## config.mk

```make
export PLATFORM = ihp-sg13g2
export DESIGN_NAME = sipo_deserializer
export DESIGN_NICKNAME = d
export VERILOG_FILES = /design/src/rtl/sipo_pkg.sv /design/src/rtl/sipo_out_buffer.sv /design/src/rtl/sipo_deserializer.sv
export SDC_FILE = /design/constraint.sdc
export NUM_CORES = 1
export LEC_CHECK = 0
export BUFFER_PORTS_ARGS = -buffer_cell sg13g2_buf_2
export CELL_PAD_IN_SITES_DETAIL_PLACEMENT = 0
export CELL_PAD_IN_SITES_GLOBAL_PLACEMENT = 1
export CORE_MARGIN = 17
export CORE_UTILIZATION = 48
export CTS_CLUSTER_DIAMETER = 30
export DETAILED_ROUTE_END_ITERATION = 10
export GPL_TIMING_DRIVEN = 0
export MAX_ROUTING_LAYER = Metal4
export PLACE_DENSITY_LB_ADDON = 0.1
export SLEW_MARGIN = 5
export SYNTH_ARGS = -nofsm -noshare
export SYNTH_HDL_FRONTEND = slang
export SYNTH_SLANG_ARGS = --single-unit
```

## constraint.sdc

```tcl
create_clock -name clk -period 4 [get_ports clk]
set_input_delay 0.2 -clock clk [delete_from_list [all_inputs] [get_ports clk]]
set_output_delay 0.2 -clock clk [all_outputs]
set_load 0.03 [all_outputs]
```

## src/rtl/sipo_pkg.sv

```systemverilog
// Shared configuration helpers for the multi-lane SIPO deserializer.
// Beat count and beat-counter width are derived from WIDTH/LANES at elaboration.
package sipo_pkg;

    function automatic int beats(input int width, input int lanes);
        return width / lanes;
    endfunction

    // Width of the beat counter, i.e. $clog2(BEATS) for a given configuration.
    function automatic int cnt_beat_w(input int width, input int lanes);
        return $clog2(beats(width, lanes));
    endfunction

    function automatic bit cfg_ok(input int width, input int lanes);
        return (width % lanes == 0) && (width >= 2 * lanes) &&
               (lanes == 1 || lanes == 2 || lanes == 4 || lanes == 8);
    endfunction

endpackage

```

## src/rtl/sipo_out_buffer.sv

```systemverilog
// One-entry valid/ready output register; words arriving while it is full
// and not being drained are dropped and counted.
module sipo_out_buffer #(
    parameter int WIDTH = 32,
    parameter int CNT_W = 8
) (
    input  logic             clk,
    input  logic             reset,
    input  logic             load_valid,
    input  logic [WIDTH-1:0] load_word,
    input  logic             q_ready,
    input  logic             clr_overflow,
    output logic [WIDTH-1:0] q,
    output logic             q_valid,
    output logic             overflow,
    output logic [CNT_W-1:0] drop_count
);

    logic [WIDTH-1:0] q_q, q_d;
    logic             valid_q, valid_d;
    logic             ovf_q, ovf_d;
    logic [CNT_W-1:0] drop_q, drop_d;
    logic             drop;

    always_comb begin
        q_d     = q_q;
        valid_d = valid_q && !q_ready;
        ovf_d   = ovf_q;
        drop_d  = drop_q;
        drop    = 1'b0;

        if (load_valid) begin
            if (!valid_q || q_ready) begin
                q_d     = load_word;
                valid_d = 1'b1;
            end else begin
                drop = 1'b1;
            end
        end

        // A clear wins over a simultaneous drop, which then goes uncounted.
        if (clr_overflow) begin
            ovf_d  = 1'b0;
            drop_d = '0;
        end else if (drop) begin
            ovf_d = 1'b1;
            if (drop_q != {CNT_W{1'b1}}) begin
                drop_d = drop_q + CNT_W'(1);
            end
        end
    end

    always_ff @(posedge clk or posedge reset) begin
        if (reset) begin
            q_q     <= '0;
            valid_q <= 1'b0;
            ovf_q   <= 1'b0;
            drop_q  <= '0;
        end else begin
            q_q     <= q_d;
            valid_q <= valid_d;
            ovf_q   <= ovf_d;
            drop_q  <= drop_d;
        end
    end

    assign q          = q_q;
    assign q_valid    = valid_q;
    assign overflow   = ovf_q;
    assign drop_count = drop_q;

endmodule

```

## src/rtl/sipo_deserializer.sv

```systemverilog
// Multi-lane serial-to-parallel deserializer: collects WIDTH bits over
// WIDTH/LANES qualified beats and hands completed words to a one-entry buffer.
module sipo_deserializer
    import sipo_pkg::*;
#(
    parameter int WIDTH     = 32,
    parameter int LANES     = 1,
    parameter int MSB_FIRST = 1,
    parameter int CNT_W     = 8
) (
    input  logic             clk,
    input  logic             reset,
    input  logic [LANES-1:0] serial_in,
    input  logic             bit_valid,
    input  logic             frame_start,
    output logic [WIDTH-1:0] q,
    output logic             q_valid,
    input  logic             q_ready,
    output logic             overflow,
    input  logic             clr_overflow,
    output logic [CNT_W-1:0] drop_count,
    output logic             busy
);

    localparam int BEATS      = beats(WIDTH, LANES);
    localparam int CNT_BEAT_W = cnt_beat_w(WIDTH, LANES);
    localparam int HIST_W     = WIDTH - LANES;
    localparam logic [CNT_BEAT_W-1:0] LAST_BEAT = CNT_BEAT_W'(BEATS - 1);

    generate
        if (!cfg_ok(WIDTH, LANES)) begin : g_bad_cfg
            $error("sipo_deserializer: WIDTH must be a multiple of LANES, >= 2*LANES, LANES in {1,2,4,8}");
        end
    endgenerate

    // Only WIDTH-LANES bits of history are kept: the newest beat comes
    // straight from serial_in when the word completes.
    logic [HIST_W-1:0]     shift_q, shift_d;
    logic [WIDTH-1:0]      shifted;
    logic [CNT_BEAT_W-1:0] cnt_q, cnt_d;
    logic                  word_done;

    generate
        if (MSB_FIRST != 0) begin : g_msb
            assign shifted = {shift_q, serial_in};
            assign shift_d = bit_valid ? shifted[HIST_W-1:0] : shift_q;
        end else begin : g_lsb
            assign shifted = {serial_in, shift_q};
            assign shift_d = bit_valid ? shifted[WIDTH-1:LANES] : shift_q;
        end
    endgenerate

    always_comb begin
        cnt_d     = cnt_q;
        word_done = 1'b0;
        if (bit_valid) begin
            if (frame_start) begin
                cnt_d = CNT_BEAT_W'(1);
            end else if (cnt_q == LAST_BEAT) begin
                cnt_d     = '0;
                word_done = 1'b1;
            end else begin
                cnt_d = cnt_q + CNT_BEAT_W'(1);
            end
        end else if (frame_start) begin
            cnt_d = '0;
        end
    end

    always_ff @(posedge clk or posedge reset) begin
        if (reset) begin
            shift_q <= '0;
            cnt_q   <= '0;
        end else begin
            shift_q <= shift_d;
            cnt_q   <= cnt_d;
        end
    end

    assign busy = (cnt_q != '0);

    sipo_out_buffer #(
        .WIDTH (WIDTH),
        .CNT_W (CNT_W)
    ) u_out_buffer (
        .clk          (clk),
        .reset        (reset),
        .load_valid   (word_done),
        .load_word    (shifted),
        .q_ready      (q_ready),
        .clr_overflow (clr_overflow),
        .q            (q),
        .q_valid      (q_valid),
        .overflow     (overflow),
        .drop_count   (drop_count)
    );

endmodule

```

## ihp-sg13g2_excerpts/config.mk

```make
# Some lines of ihp-sg13g2/config.mk
# A value set with ?= is a default, which the design's own settings replace.
export DONT_USE_CELLS += \
sg13g2_lgcp_1 \
sg13g2_sighold \
sg13g2_slgcp_1 \
sg13g2_dfrbp_2
export CORE_MARGIN ?= 17.5
export PLACE_DENSITY ?= 0.65
export MIN_ROUTING_LAYER    ?= Metal2
export MAX_ROUTING_LAYER    ?= Metal5
```

## ihp-sg13g2_excerpts/tech.lef

```lef
# Some lines of ihp-sg13g2/lef/sg13g2_tech.lef
LAYER Metal1
  TYPE ROUTING ;
  DIRECTION HORIZONTAL ;
  PITCH 0.42 ;
  WIDTH 0.16 ;
END Metal1
LAYER Metal2
  TYPE ROUTING ;
  DIRECTION VERTICAL ;
  PITCH 0.48 ;
  WIDTH 0.20 ;
END Metal2
LAYER Metal3
  TYPE ROUTING ;
  DIRECTION HORIZONTAL ;
  PITCH 0.42 ;
  WIDTH 0.20 ;
END Metal3
LAYER Metal4
  TYPE ROUTING ;
  DIRECTION VERTICAL ;
  PITCH 0.48 ;
  WIDTH 0.20 ;
END Metal4
LAYER Metal5
  TYPE ROUTING ;
  DIRECTION HORIZONTAL ;
  PITCH 0.42 ;
  WIDTH 0.20 ;
END Metal5
# Some lines of ihp-sg13g2/lef/sg13g2_stdcell.lef
SITE CoreSite
  CLASS CORE ;
  SIZE 0.48 BY 3.78 ;
END CoreSite
```

## ihp-sg13g2_excerpts/setRC.tcl

```tcl
# Some lines of ihp-sg13g2/setRC.tcl
# kohm/um and pF/um, for estimates until the routed wires are extracted.
set_layer_rc -layer Metal2 -resistance 2.53519E-03 -capacitance 1.69121E-04
set_layer_rc -layer Metal3 -resistance 1.54329E-03 -capacitance 1.82832E-04
set_layer_rc -layer Metal4 -resistance 6.31424E-04 -capacitance 1.66454E-04
set_layer_rc -layer Metal5 -resistance 6.84051E-04 -capacitance 8.57431E-05
set_wire_rc -signal -resistance 2.07259E-03 -capacitance 1.73072E-04
set_wire_rc -clock -resistance 2.48603E-03 -capacitance 1.44812E-04
```

## ihp-sg13g2_excerpts/cells.lib

```liberty
/* Parts of the Liberty data used for synthesis and timing (excerpt, values as in the source).
   Cells: for some kinds of gate, the type with the most total area after synthesis of the first
   run. It also covers part of the worst setup path after synthesis of the first run. Delay tables
   are given for some arcs of that path, cut to the rows and columns near its slews and loads. Where
   several tables fit an arc's edges, the slowest sets its delay; tables that set no delay on this
   path are left out. The other tables are samples, cut to their first index points. Other cells,
   attributes and tables are omitted. */
/* ihp-sg13g2/lib/sg13g2_stdcell_typ_1p20V_25C.lib */
library (sg13g2_stdcell_typ_1p20V_25C) {
  delay_model : table_lookup;
  capacitive_load_unit (1,pf);
  leakage_power_unit : "1pW";
  time_unit : "1ns";
  voltage_unit : "1V";
  nom_temperature : 25;
  nom_voltage : 1.2;
  operating_conditions (sg13g2_stdcell_typ_1p20V_25C) {
    process : 1;
    temperature : 25;
    voltage : 1.2;
  }
  power_lut_template (POWER_7x7ds1) {
    variable_1 : input_transition_time;
    variable_2 : total_output_net_capacitance;
  }
  lu_table_template (TIMING_DELAY_7x7ds1) {
    variable_1 : input_net_transition;
    variable_2 : total_output_net_capacitance;
  }
  power_lut_template (passive_POWER_7x1ds1) {
    variable_1 : input_transition_time;
  }
  cell (sg13g2_buf_4) {
    area : 14.5152;
    pin (X) {
      direction : "output";
      function : "A";
      max_capacitance : 1.2;
      timing () {
        related_pin : "A";
        timing_sense : positive_unate;
        timing_type : combinational;
        cell_fall (TIMING_DELAY_7x7ds1) {
          index_1 ("0.0186, 0.0966");
          index_2 ("0.001, 0.0936");
          values ( \
            "0.0624446, 0.126646", \
            "0.0998451, 0.165055" \
          );
        }
      }
    }
    pin (A) {
      direction : "input";
      capacitance : 0.00370215;
    }
  }
  cell (sg13g2_buf_8) {
    area : 23.5872;
    cell_leakage_power : 692.69;
    pin (X) {
      direction : "output";
      function : "A";
      max_capacitance : 2.4;
    }
    pin (A) {
      direction : "input";
      capacitance : 0.00856578;
    }
  }
  cell (sg13g2_dfrbpq_1) {
    area : 48.9888;
    cell_leakage_power : 510.516;
    pin (Q) {
      direction : "output";
      function : "IQ";
      max_capacitance : 0.3;
    }
    pin (CLK) {
      direction : "input";
      capacitance : 0.00276968;
      internal_power () {
        rise_power (passive_POWER_7x1ds1) {
          index_1 ("0.0186, 0.0966, 0.174");
          values ( \
            "0.0110468, 0.0106605, 0.0106869" \
          );
        }
      }
    }
    pin (D) {
      direction : "input";
      capacitance : 0.00141962;
    }
    pin (RESET_B) {
      direction : "input";
      capacitance : 0.00508666;
    }
    ff (IQ,IQN) {
      clear : "RESET_B'";
      clocked_on : "CLK";
      next_state : "D";
    }
  }
  cell (sg13g2_mux2_1) {
    area : 18.144;
    cell_leakage_power : 246.339;
    pin (X) {
      direction : "output";
      function : "(!S*A0)+(S*A1)";
      max_capacitance : 0.3;
      timing () {
        related_pin : "S";
        timing_sense : negative_unate;
        timing_type : combinational;
        when : "(A0 * !A1)";
        cell_fall (TIMING_DELAY_7x7ds1) {
          index_1 ("0.0186, 0.0966");
          index_2 ("0.001, 0.0234, 0.039");
          values ( \
            "0.138607, 0.204684, 0.240811", \
            "0.171992, 0.237997, 0.274246" \
          );
        }
      }
      internal_power () {
        related_pin : "S";
        rise_power (POWER_7x7ds1) {
          index_1 ("0.0186, 0.0966");
          index_2 ("0.001, 0.0234");
          values ( \
            "0.00907677, 0.00945737", \
            "0.00898543, 0.00934673" \
          );
        }
      }
    }
    pin (A0) {
      direction : "input";
      capacitance : 0.00278055;
    }
    pin (A1) {
      direction : "input";
      capacitance : 0.00288461;
    }
    pin (S) {
      direction : "input";
      capacitance : 0.00505031;
    }
  }
  cell (sg13g2_nand4_1) {
    area : 10.8864;
    pin (Y) {
      direction : "output";
      function : "!(A*B*C*D)";
      max_capacitance : 0.3;
      timing () {
        related_pin : "A";
        timing_sense : negative_unate;
        timing_type : combinational;
        cell_fall (TIMING_DELAY_7x7ds1) {
          index_1 ("0.0186, 0.0966");
          index_2 ("0.001, 0.0234");
          values ( \
            "0.0571422, 0.23621", \
            "0.0832838, 0.269501" \
          );
        }
      }
    }
    pin (A) {
      direction : "input";
      capacitance : 0.00287103;
    }
    pin (B) {
      direction : "input";
      capacitance : 0.00301034;
    }
    pin (C) {
      direction : "input";
      capacitance : 0.00302907;
    }
    pin (D) {
      direction : "input";
      capacitance : 0.00299934;
    }
  }
  cell (sg13g2_nor2_2) {
    area : 10.8864;
    pin (Y) {
      direction : "output";
      function : "!(A+B)";
      max_capacitance : 0.3;
      timing () {
        related_pin : "B";
        timing_sense : negative_unate;
        timing_type : combinational;
        cell_rise (TIMING_DELAY_7x7ds1) {
          index_1 ("0.0186, 0.0966");
          index_2 ("0.001, 0.0234, 0.039, 0.0648");
          values ( \
            "0.0310609, 0.0993172, 0.144975, 0.219761", \
            "0.0515849, 0.133242, 0.179925, 0.255235" \
          );
        }
      }
    }
    pin (A) {
      direction : "input";
      capacitance : 0.00580332;
    }
    pin (B) {
      direction : "input";
      capacitance : 0.00560432;
    }
  }
  cell (sg13g2_or2_1) {
    area : 9.072;
    pin (X) {
      direction : "output";
      function : "(A+B)";
      max_capacitance : 0.3;
      timing () {
        related_pin : "A";
        timing_sense : positive_unate;
        timing_type : combinational;
        cell_fall (TIMING_DELAY_7x7ds1) {
          index_1 ("0.174, 0.3294");
          index_2 ("0.001, 0.0234, 0.039");
          values ( \
            "0.142595, 0.209748, 0.246085", \
            "0.172335, 0.242905, 0.279786" \
          );
        }
      }
    }
    pin (A) {
      direction : "input";
      capacitance : 0.00246875;
    }
    pin (B) {
      direction : "input";
      capacitance : 0.00229712;
    }
  }
}
```

Word-level counts from Yosys, hierarchy flattened

Cells that the tools add are included.

Flip-flop bits (word level): 78
Output and inout port bits: 43
Word-level logic and storage cells: 36

Add/sub/neg operators: 2
Equal/unequal tests: 2
Multiplexer cells: 16
Reduce and logical (&&, ||, !) cells: 10

Operator list:

| kind                  | count |
|---|---|
| $mux W8               | 3 |
| $mux W5               | 4 |
| $mux W1               | 9 |
| $add A8 B1 Y8 const B | 1 |
| $ne A8 B8 Y1 const B  | 1 |
| $reduce_bool A2 Y1    | 3 |
| $add A5 B1 Y5 const B | 1 |
| $eq A5 B5 Y1 const B  | 1 |
| $reduce_bool A5 Y1    | 1 |
| $reduce_and A2 Y1     | 2 |
| $logic_not A1 Y1      | 2 |
| $logic_and A1 B1 Y1   | 1 |
| $logic_or A1 B1 Y1    | 1 |

Logic depth before layout (Yosys ltp)

Gate-level depths: netlist of the first run.

Depth after elaboration: 7
Mapped depth: 7

By module

Synthesis of the first run repeated with hierarchy kept, for this count alone.

Cell total of the unflattened synthesis: 215
Area, all modules: 5,740.8 µm²

By module, submodules not included:

| module            | instances | cells an instance | area each (µm²) |
|---|---|---|---|
| sipo_out_buffer   | 1         | 125               | 3,164.3 |
| sipo_deserializer | 1         | 90                | 2,576.4 |

Least setup slack after synthesis of the first run

Ideal clock, no wire load.

Path type: input-to-reg
Start point: in bit_valid
End point: reg u_out_buffer.q_q[0] (netlist: u_out_buffer.q[0])
Library setup time: 122 ps
Data arrival time: 1,107 ps
Setup slack: 2,770 ps
Stages: 7
Path buffers: 3
Cells stage by stage: buf_8 > nand4_1 > or2_1 > buf_4 > nor2_2 > buf_8 > mux2_1

Cells in the longest elaborated chain, start to end: 2

Ends and longest elaborated chain:

| what                        | line                    | text |
|---|---|---|
| from (decl)                 | sipo_deserializer.sv:14 | `input logic bit_valid,` |
| $mux W1                     | sipo_deserializer.sv:56 | `if (bit_valid) begin` |
| $reduce_and A2 Y1 (no line) | n/a                     |  |
| to (signal assigned)        | sipo_out_buffer.sv:60   | `q_q <= q_d;` |
| to (decl)                   | sipo_out_buffer.sv:19   | `logic [WIDTH-1:0] q_q, q_d;` |

No other way between the ends.
A chain may end at the register's enable or synchronous reset.

Worst setup path in the final report of the first run

Start point: reg cnt_q[1]
End point: reg u_out_buffer.q_q[24] (netlist: u_out_buffer.q[24])

Cells in the longest elaborated chain, start to end: 5

Ends and longest elaborated chain:

| what                        | line                    | text |
|---|---|---|
| from (decl)                 | sipo_deserializer.sv:40 | `logic [CNT_BEAT_W-1:0] cnt_q, cnt_d;` |
| from (signal assigned)      | sipo_deserializer.sv:76 | `cnt_q <= cnt_d;` |
| $eq A5 B5 Y1                | sipo_deserializer.sv:59 | `end else if (cnt_q == LAST_BEAT) begin` |
| $mux W1                     | sipo_deserializer.sv:59 |  |
| $mux W1                     | sipo_deserializer.sv:57 | `if (frame_start) begin` |
| $mux W1                     | sipo_deserializer.sv:56 |  |
| $reduce_and A2 Y1 (no line) | n/a                     |  |

No other way between the ends.

Use of the excerpt's cells after synthesis of the first run

Cells by type:

| cell type        | count | total area (µm²) |
|---|---|---|
| dfrbpq_1         | 78    | 3,821.1 |
| mux2_1           | 67    | 1,215.6 |
| buf_8            | 4     | 94.3 |
| buf_4            | 1     | 14.5 |
| nand4_1          | 1     | 10.9 |
| nor2_2           | 1     | 10.9 |
| or2_1            | 1     | 9.1 |
| other types (15) | 64    | 569.7 |
| all cells        | 217   | 5,746.2 |

Cell delays on the worst setup path before layout of the first run

Ideal clock, no wire load.

Path type: input-to-reg
Arrival at the input port: 0.2000 ns

Arc by arc:

| cell type | timing arc | edges        | slew at the input (ns) | load capacitance (pF) | arc delay (ns) | arrival at the output (ns) |
|---|---|---|---|---|---|---|
| buf_8     | A to X     | rise to rise | 0.0000                 | 0.0258                | 0.0565         | 0.2565 |
| nand4_1   | A to Y     | rise to fall | 0.0255                 | 0.0164                | 0.1833         | 0.4398 |
| or2_1     | A to X     | fall to fall | 0.2133                 | 0.0036                | 0.1578         | 0.5976 |
| buf_4     | A to X     | fall to fall | 0.0334                 | 0.0174                | 0.0809         | 0.6786 |
| nor2_2    | B to Y     | fall to rise | 0.0288                 | 0.0363                | 0.1417         | 0.8202 |
| buf_8     | A to X     | rise to rise | 0.1658                 | 0.0510                | 0.1360         | 0.9562 |
| mux2_1    | S to X     | rise to fall | 0.0445                 | 0.0014                | 0.1510         | 1.1072 |

Data arrival time: 1.1072 ns
Data required time: 3.8776 ns
Setup slack: 2.7704 ns

==> results of run 1 <==
stage by stage:
step	power, W	setup WS [ns]	hold WS (ns)	area [sq um]	util, %
3_5_place_dp	0.00140	2.39	0.304	6330	54.9
4_1_cts	0.00190	2.39	0.0135	6740	58.4
5_1_grt	0.00196	2.24	0.0132	6740	58.4
2_1_floorplan	0.00136	2.24	0.256	5750	-
3_3_place_gp	0.00140	1.69	0.295	6180	53.6
6_report	0.00188	2.42	0.0274	6740	58.4
routing by layer:
metal	vias to the layer above	routed length [um]	GRT usage, %
Metal5	-	0	-
Metal4	0	54	0
Metal3	6	3700	9.94
Metal2	760	4350	14.5
Metal1	1004	-	-
state kept, by name, indices dropped and copies added, names as in the netlist:
signal,count
shift_q,31
u_out_buffer.q_valid,1
u_out_buffer.overflow,1
cnt_q,5
u_out_buffer.drop_count,8
u_out_buffer.q,32
logic make-up after synthesis:
kind of cell,after synthesis
AND/OR/NAND/NOR,47
multiplexers,67
flip-flops,78
AO/OA/AOI/OAI,6
buffers and inverters,14
XOR/XNOR,5
worst paths after layout:
| kind | start | endpoint | slack [ns] | cells after the start |
|---|---|---|---|---|
| setup / recovery | cnt_q[1]$_DFFE_PP0P_ | u_out_buffer.q[24]$_DFFE_PP0P_ | 2.42 | 7 |
| hold / removal | frame_start | cnt_q[4]$_DFFE_PP0P_ | 0.03 | 2 |
| setup reg to reg | cnt_q[1]$_DFFE_PP0P_ | u_out_buffer.q[24]$_DFFE_PP0P_ | 2.42 | 7 |
| hold reg to reg | u_out_buffer.overflow$_DFFE_PP0P_ | u_out_buffer.overflow$_DFFE_PP0P_ | 0.31 | 2 |
| max in group asynchronous | reset | shift_q[6]$_DFFE_PP0P_ | 3.31 | 5 |
| min in group asynchronous | reset | u_out_buffer.q[13]$_DFFE_PP0P_ | 0.38 | 4 |
cell usage in the layout, fill, tap and decap left out, drive strengths merged, types with 3 or more instances in the layout:
cell / n
a21oi: 4
buf: 95
dfrbpq: 78
inv: 7
mux2: 67
nand2: 5
nand2b: 3
nand3: 5
nor2: 13
nor2b: 7
nor3: 5
nor4: 5
xnor2: 3
final cells by class:
class	count	area share, %
flip-flops and latches	78	56.7
repair buffers	69	8.73
clock buffers	17	5.82
inverters	5	0.404
multi-input cells	125	26.1
plain buffers	9	2.05
clock inverters	2	0.162
power groups by stage:
stage,Sequential [W],Combinational [W],Clock [W]
2_1_floorplan,0.00128,0.0000867,0
3_3_place_gp,0.00130,0.0000973,0
3_5_place_dp,0.00130,0.000103,0
4_1_cts,0.00129,0.000104,0.000512
5_1_grt,0.00130,0.000114,0.000542
6_report,0.00128,0.000103,0.000497
==> out/results.ini, run 1 <==
[outcome]
outcome = complete, but fails checks
violations = fanout limit

[floorplan]
die_area_sq_um = 20600
taps = 0
io_pins = 50
core_area_sq_um = 11500
initial_utilization_pct = 49.8
fp.dieH_um = 143
die_w_um = 143
row_count = 28

[yosys]
netlist_instances = 217
synth_compound_area_share_pct = 0.947
syn_nets = 224
yosysUniqueCellTypes = 22
synth_seq_cells = 78
syn_avg_cell_area_sq_um = 26.5
synth_ff_type = dfrbpq_1
synth-xor-area-share_pct = 1.26
yosys.area.top_type_share_pct = 66.5
synth_top_area_cell = dfrbpq_1
synthTopCellsByCount = dfrbpq_1 (78), mux2_1 (67), nor2_1 (12)
synth_mux_area_share_pct = 21.2
synth_area_sq_um = 5750
synth_most_common_cell = dfrbpq_1
synth-simple-area-share_pct = 7.26
synth_comb_area_leader = multiplexers
synth_area_leaders = dfrbpq_1 (66%), mux2_1 (21%), buf_8 (1.6%)
ys_warn_count = 1
yosysSeqAreaShare_pct = 66.5

[clock_tree]
clkTransAtPathRegs_ns = 0.03
h-tree-depth = 4
cts_tree = done
ctsHoldBuffers = 0
post_cts_resized = 0
cts_root_buf = buf_4
worst_skew_pair.late_latency_ns = 0.33
cts.sinks = 78
cts_made_buffers = 17
clockBufferDepth = 2
postCtsSetupBuffers = 0

[worst_setup_path]
cp-start-kind = flip-flop
worstPathMaxFanout = 8
worst-endpoint-required_ns = 4.21
crit_path_end_kind = flip-flop
path_cells = nand4_1, or2_1, buf_4, nor2_2, buf_8, buf_1, mux2_1
critical-path-max-stage-delay_ns = 0.26
criticalPathCategory = reg2reg
critPathTopFamily = simple AND/OR/NAND/NOR gates
crit_path_top_delay_cell = nand4_1
path_buf_inv = 3
cp.arrival_ns = 1.79

[power_and_ir_drop]
power.density_nw_per_um2 = 279
p_leak_nw = 342
power.internal_w = 0.00160
p_sw_w = 0.000285
power.clock.fraction_pct = 26.4
sw_frac_of_total_pct = 15.1
vdd_drop_max_mv = 1.69
p_comb_share_pct = 5.5
seqPwrFrac_pct = 68.1

[routing]
drc = 0
drt_iter0_drc = 65
avgViaCountPerCell = 5.80
dr_total_vias = 1770
wl_per_cell_um = 26.6
ant_nets = 0
drt_first_pass_iters = 4
routed_wl_um = 8110

[global_route]
gr-total-overflow = 0
antenna_found_initial = 0
grt_pass1_wl_um = 13300
track_usage_pct = 8.30
grt_pass1_vias = 2031
grt_max_degree = 17

[place]
dp.cells = 286
io_buffer_count = 48
globalplace.congestion = 0.583
post-dp-hpwl_um = 5950

[timing]
worst_clock_skew_ns = 0.00247
rsz0062_at_grt = no
setup_viol = 0
tightest_slew_ns = 0.427
fin_crit_sh_pct = 39.4
drv_fanout = 1
drv_slew = 0
fin_tns_setup_ns = 0
slew_headroom_pct = 83.0
hold_violations = 0
period_minus_slack_ns = 1.58
fmax_mhz = 634

[final_layout]
ff_latch_area_sq_um = 3820
diodes = 0
syn2layout_area_growth_pct = 17.2
stdcell_count = 305
multi_input_area_sq_um = 1760
fillCellCount = 589
drive_gt1_share_pct = 23.3
nNetsFinal = 312

[run]
cap_violations = 0

[worst_hold_path]
min_path_type = in2reg

(Power assumes the default switching activity.)
==> inputs of run 2 (changes only) <==
--- a/config.mk
+++ b/config.mk
@@ -9,7 +9,7 @@
 export CELL_PAD_IN_SITES_DETAIL_PLACEMENT = 0
 export CELL_PAD_IN_SITES_GLOBAL_PLACEMENT = 1
 export CORE_MARGIN = 17
-export CORE_UTILIZATION = 48
+export CORE_UTILIZATION = 43
 export CTS_CLUSTER_DIAMETER = 30
 export DETAILED_ROUTE_END_ITERATION = 10
 export GPL_TIMING_DRIVEN = 0
==> constraint.sdc (replaced) <==
create_clock -name clk -period 1.4 [get_ports clk]
set_input_delay 0.07 -clock clk [delete_from_list [all_inputs] [get_ports clk]]
set_output_delay 0.07 -clock clk [all_outputs]
set_load 0.03 [all_outputs]
==> run 2 against run 1 <==
Compared with the run above: the flow still finishes with violations (fanout limit); first-iteration DRC count up 6.2%; critical path depth up 3; clock skew up 0.0018 ns; non-clock buffer count up 8; utilization down 5.8 points; routed wire length up 3.5%; combinational power rose to 3.0 times the previous value; clock power rose to 2.9 times the previous value; die area up 8.8%; design area up 2.1%; worst setup slack worse by 2.3 ns.
==> out/results.ini, run 2 (same netlist as run 1, synthesis figures left out) <==
[outcome]
outcome = complete, but fails checks
violations = fanout limit

[global_route]
gr-total-overflow = 0
track_usage_pct = 7.84
grt_pass1_vias = 2115
grt_max_degree = 17
antenna_found_initial = 0
grt_pass1_wl_um = 13800

[timing]
holdWs_ns = 0.231
rsz0062_at_grt = no
fin_crit_sh_pct = 91.5
setup_viol = 0
fmax_mhz = 781
period_minus_slack_ns = 1.28
fin_tns_setup_ns = 0
slew_headroom_pct = 90.2
drv_slew = 0
hold_violations = 0
worst_clock_skew_ns = 0.00430
drv_fanout = 1
tightest_slew_ns = 0.246

[place]
globalplace.congestion = 0.580
placed_area_sq_um = 6330
io_buffer_count = 48
post-dp-hpwl_um = 6130

[power_and_ir_drop]
p_comb_share_pct = 5.7
power.clock.fraction_pct = 26.4
seqPwrFrac_pct = 67.9
sw_frac_of_total_pct = 15.3
power.density_nw_per_um2 = 785
p_sw_w = 0.000823
p_leak_nw = 431
power.internal_w = 0.00457
vdd_drop_max_mv = 9.73

[worst_setup_path]
crit_path_end_kind = flip-flop
setup.worst_path.start = frame_start
cp-start-kind = input port
worstPathMaxFanout = 8
worst-endpoint-required_ns = 1.61
r2r_start = cnt_q[2]$_DFFE_PP0P_
r2r_slack_ns = 0.12
criticalPathCategory = in2reg
cp.arrival_ns = 1.49

[routing]
drc = 0
drt_iter0_drc = 69
dr_total_vias = 1823
drt_first_pass_iters = 4
wl_per_cell_um = 26.8
ant_nets = 0
avgViaCountPerCell = 5.82
routed_wl_um = 8390

[floorplan]
die_area_sq_um = 22400
taps = 0
row_count = 30
die_w_um = 150
fp.dieH_um = 150
core_area_sq_um = 13100
initial_utilization_pct = 44.0
io_pins = 50

[clock_tree]
cts_made_buffers = 17
worst_skew_pair.late_latency_ns = 0.33
cts_tree = done
clockBufferDepth = 2
cts.sinks = 78
cts_root_buf = buf_4
h-tree-depth = 4
clkTransAtPathRegs_ns = 0.03

[final_layout]
fillCellCount = 710
largest_reg_flops = 32
layout_commonest_cell = dfrbpq_1
nNetsFinal = 320
syn2layout_area_growth_pct = 19.7
design_area_sq_um = 6880
diodes = 0
final_cell_mix = dfrbpq_1 (78), mux2_1 (67), buf_2 (51)
drive_gt1_share_pct = 24.6

[run]
cap_violations = 0

[worst_hold_path]
min_path_type = in2async

-- run 2: cell types whose count changed in the layout (fill, tap and decap cells not counted), sizes merged --
cell,change
dlygate4sd3,+6
buf,+2
-- run 2: final timing paths --
check	end	depth (start not counted)
worst max register to register	u_out_buffer.q[1]$_DFFE_PP0P_	8
worst max-delay path	u_out_buffer.q[1]$_DFFE_PP0P_	10
worst min-delay path	u_out_buffer.q[22]$_DFFE_PP0P_	4
min in group clk	cnt_q[2]$_DFFE_PP0P_	3
max in group asynchronous	shift_q[9]$_DFFE_PP0P_	7
worst min register to register	u_out_buffer.overflow$_DFFE_PP0P_	2
-- run 2: layer usage --
layer	GRT usage, %	routed length, um	vias to the layer above
Metal1	-	-	1016
Metal2	13.9	4480	796
Metal3	9.19	3810	11
Metal4	0	100	0
Metal5	-	0	-
-- run 2: layout make-up --
class / count / area [sq um] / share of cell area [%]
Buffer: 9 / 138 / 2.00
Clock buffer: 17 / 392 / 5.70
Clock inverter: 2 / 10.9 / 0.158
Inverter: 5 / 29.0 / 0.422
Multi-Input combinational cell: 125 / 1770 / 25.7
Sequential cell: 78 / 3820 / 55.5
Timing Repair Buffer: 77 / 722 / 10.5
-- run 2: through the flow --
step | power [W] | utilization (%) | setup slack, ns | cells
after floorplan | 0.00389 | - | 0.201 | 217
after global placement | 0.00399 | 47.3 | 0.0214 | 265
final | 0.00540 | 52.7 | 0.119 | 313
after CTS | 0.00545 | 52.4 | 0.00951 | 311
after detailed placement | 0.00400 | 48.4 | -0.225 | 285
after global routing | 0.00562 | 52.7 | 0.0167 | 313
-- run 2: worst max-delay path, cell delays in order --
cell	delay, ns
dlygate4sd3_1	0.36
buf_2	0.10
nand3b_1	0.17
or2_1	0.15
buf_4	0.09
nor2_2	0.07
buf_8	0.09
buf_8	0.07
buf_2	0.14
mux2_1	0.19
-- run 2: timing repair --
action | CTS | global route
pin swaps | 1 | 1
hold buffers | 6 | 0
hold endpoints to repair | 12 | 0
setup endpoints to repair | 24 | 26
setup buffers | 1 | 2
gates resized for setup | 3 | 1
-- run 2: power groups by stage --
stage / logic (W) / clock network (W) / registers [W]
final: 0.000305 / 0.00143 / 0.00367
after detailed placement: 0.000293 / 0 / 0.00371
after CTS: 0.000309 / 0.00146 / 0.00368
after global placement: 0.000278 / 0 / 0.00371
after floorplan: 0.000248 / 0 / 0.00364
after global routing: 0.000341 / 0.00156 / 0.00372
==> inputs of run 3 (changes only) <==
--- a/config.mk
+++ b/config.mk
@@ -5,11 +5,11 @@
 export SDC_FILE = /design/constraint.sdc
 export NUM_CORES = 1
 export LEC_CHECK = 0
-export BUFFER_PORTS_ARGS = -buffer_cell sg13g2_buf_2
+export BUFFER_PORTS_ARGS = -buffer_cell sg13g2_buf_1
 export CELL_PAD_IN_SITES_DETAIL_PLACEMENT = 0
 export CELL_PAD_IN_SITES_GLOBAL_PLACEMENT = 1
 export CORE_MARGIN = 17
-export CORE_UTILIZATION = 43
+export CORE_UTILIZATION = 48
 export CTS_CLUSTER_DIAMETER = 30
 export DETAILED_ROUTE_END_ITERATION = 10
 export GPL_TIMING_DRIVEN = 0
@@ -18,4 +18,5 @@
 export SLEW_MARGIN = 5
 export SYNTH_ARGS = -nofsm -noshare
 export SYNTH_HDL_FRONTEND = slang
+export SYNTH_HIERARCHICAL = 1
 export SYNTH_SLANG_ARGS = --single-unit
==> constraint.sdc (replaced) <==
create_clock -name clk -period 1.2 [get_ports clk]
set_input_delay 0.06 -clock clk [delete_from_list [all_inputs] [get_ports clk]]
set_output_delay 0.06 -clock clk [all_outputs]
set_load 0.03 [all_outputs]
==> run 3 against run 2 <==
Compared with the run above: the flow still finishes with violations (fanout limit); utilization is 7.0 points higher; first-iteration DRC count is 14% higher; design area hardly changed; sequential power is 16% higher; global-route usage is 0.64 points higher; worst hold slack worse by 0.075 ns; clock power is 15% higher.
==> out/results.ini, run 3 <==
[yosys]
synthTopCellsByCount = dfrbpq_1 (78), mux2_1 (65), nor2_1 (12)
netlist_instances = 215
yosysSeqAreaShare_pct = 66.6
synth_seq_cells = 78
synth_area_sq_um = 5740
synth_most_common_cell = dfrbpq_1
yosysUniqueCellTypes = 26
yosys.area.top_type_share_pct = 66.6
ys_warn_count = 4
synth_area_leaders = dfrbpq_1 (67%), mux2_1 (21%), buf_8 (1.6%)
syn_avg_cell_area_sq_um = 26.7
syn_nets = 222
synth_top_area_cell = dfrbpq_1
synth_ff_type = dfrbpq_1

[timing]
period_minus_slack_ns = 1.19
rsz0062_at_grt = yes
fmax_mhz = 839
tightest_slew_ns = 0.256
setup_viol = 0
hold_violations = 0
drv_slew = 0
worst_clock_skew_ns = 0.00227
slew_headroom_pct = 89.8
drv_fanout = 1
holdWs_ns = 0.155
fin_crit_sh_pct = 99.3

[final_layout]
drive_gt1_share_pct = 12.2
nNetsFinal = 327
diodes = 0
layout_commonest_cell = buf_1
syn2layout_area_growth_pct = 19.8
largest_reg_flops = 32
design_area_sq_um = 6880
stdcell_count = 320
final_cell_mix = buf_1 (77), dfrbpq_1 (75), mux2_1 (65)

[clock_tree]
cts.sinks = 78
cts_root_buf = buf_4
clkTransAtPathRegs_ns = 0.03
worst_skew_pair.late_latency_ns = 0.33
cts_tree = done
clockBufferDepth = 2
cts_made_buffers = 17
h-tree-depth = 4

[routing]
drt_first_pass_iters = 4
ant_nets = 0
dr_total_vias = 1850
drt_iter0_drc = 79
wl_per_cell_um = 26.3
routed_wl_um = 8430
avgViaCountPerCell = 5.78
drc = 0

[worst_setup_path]
cp-start-kind = flip-flop
crit_path_end_kind = flip-flop
r2r_slack_ns = 0.008
criticalPathCategory = reg2reg
worstPathMaxFanout = 4
rr_worst_depth = 11
r2r_start = cnt_q[1]$_DFFE_PP0P_
cp.arrival_ns = 1.41
worst-endpoint-required_ns = 1.42
rr_endpoint = cnt_q[4]$_DFFE_PP0P_

[floorplan]
fp.dieH_um = 143
die_area_sq_um = 20600
taps = 0
io_pins = 50
initial_utilization_pct = 49.8
die_w_um = 143
core_area_sq_um = 11500
row_count = 28

[global_route]
grt_max_degree = 17
grt_pass1_wl_um = 13500
gr-total-overflow = 0
track_usage_pct = 8.48
antenna_found_initial = 0
grt_pass1_vias = 2068

[outcome]
violations = fanout limit
outcome = complete, but fails checks

[place]
placed_area_sq_um = 6220
globalplace.congestion = 0.590
post-dp-hpwl_um = 6140
dp.cells = 281
io_buffer_count = 47

[worst_hold_path]
min_path_type = in2async

[power_and_ir_drop]
total_power_w = 0.00629
p_leak_nw = 339
power.density_nw_per_um2 = 915
vdd_drop_max_mv = 12.0

[run]
cap_violations = 0

## run 3: cell type report
type	instances	area [sq um]
sequential	78	3830
clock inverter	2	10.9
fill	562	4660
timing repair buffer	86	717
clock buffer	17	392
buffer	9	143
inverter	6	32.7
multi-input combinational	122	1750
## run 3: cells by family after synthesis
group           count (synthesis)  synth area share, %
xor+xnor                        5                 1.26
simple gates                   44                 7.21
mux                            65                 20.5
compound gates                  8                 1.36
flops                          78                 66.6
buf+inv                        15                 3.07
## run 3: per-layer routing
metal | wire length (um) | GRT usage, %
Metal2 | 4500 | 15.4
Metal3 | 3890 | 9.69
Metal4 | 44 | 0
Metal5 | 0 | -
## run 3: critical path, stage by stage (launching register included)
cell and delay, ns:
dfrbpq_2 0.20, and4_1 0.18, nand2_2 0.06, buf_1 0.07
buf_1 0.06, buf_1 0.06, buf_1 0.06, buf_1 0.06
buf_1 0.06, buf_1 0.06, buf_1 0.07, mux2_1 0.13
## run 3: report_power, final
| part | switching, W | internal [W] | total, W |
|---|---|---|---|
| Clock | 0.000644 | 0.00101 | 0.00165 |
| Sequential | 0.000189 | 0.00408 | 0.00427 |
| Combinational | 0.000116 | 0.000249 | 0.000365 |
## run 3: worst max-delay path by stage
| stage | slack (ns) | startpoint | endpoint |
|---|---|---|---|
| finish | 0.008 | cnt_q[1]$_DFFE_PP0P_ | cnt_q[4]$_DFFE_PP0P_ |
| global route | -0.06 | cnt_q[0]$_DFFE_PP0P_ | cnt_q[4]$_DFFE_PP0P_ |
| CTS | 0.02 | cnt_q[2]$_DFFE_PP0P_ | u_out_buffer/drop_count[1]$_DFFE_PP0P_ |
| detailed placement | -0.23 | cnt_q[1]$_DFFE_PP0P_ | u_out_buffer/q[0]$_DFFE_PP0P_ |
| global placement | -0.21 | reset | u_out_buffer/drop_count[4]$_DFFE_PP0P_ |
| floorplan | 0.05 | cnt_q[1]$_DFFE_PP0P_ | u_out_buffer/drop_count[6]$_DFFE_PP0P_ |
## run 3: through the flow
| step | setup WS, ns | util (%) | setup TNS, ns |
|---|---|---|---|
| finish | 0.00838 | 59.6 | 0 |
| CTS | 0.0171 | 58.8 | 0 |
| global route | -0.0553 | 59.6 | -0.129 |
| floorplan | 0.0456 | - | 0 |
| detailed placement | -0.227 | 53.9 | -5.25 |
| global placement | -0.206 | 52.7 | -8.91 |
## run 3: what timing repair did
| action | 4_1_cts | 5_1_grt |
|---|---|---|
| gates resized for setup | 8 | 3 |
| hold buffers | 6 | 0 |
| cloned | 0 | 0 |
| pin swaps | 3 | 6 |
| endpoints found under the hold margin | 10 | 0 |
| setup buffers | 2 | 12 |
| setup endpoints to repair | 30 | 32 |
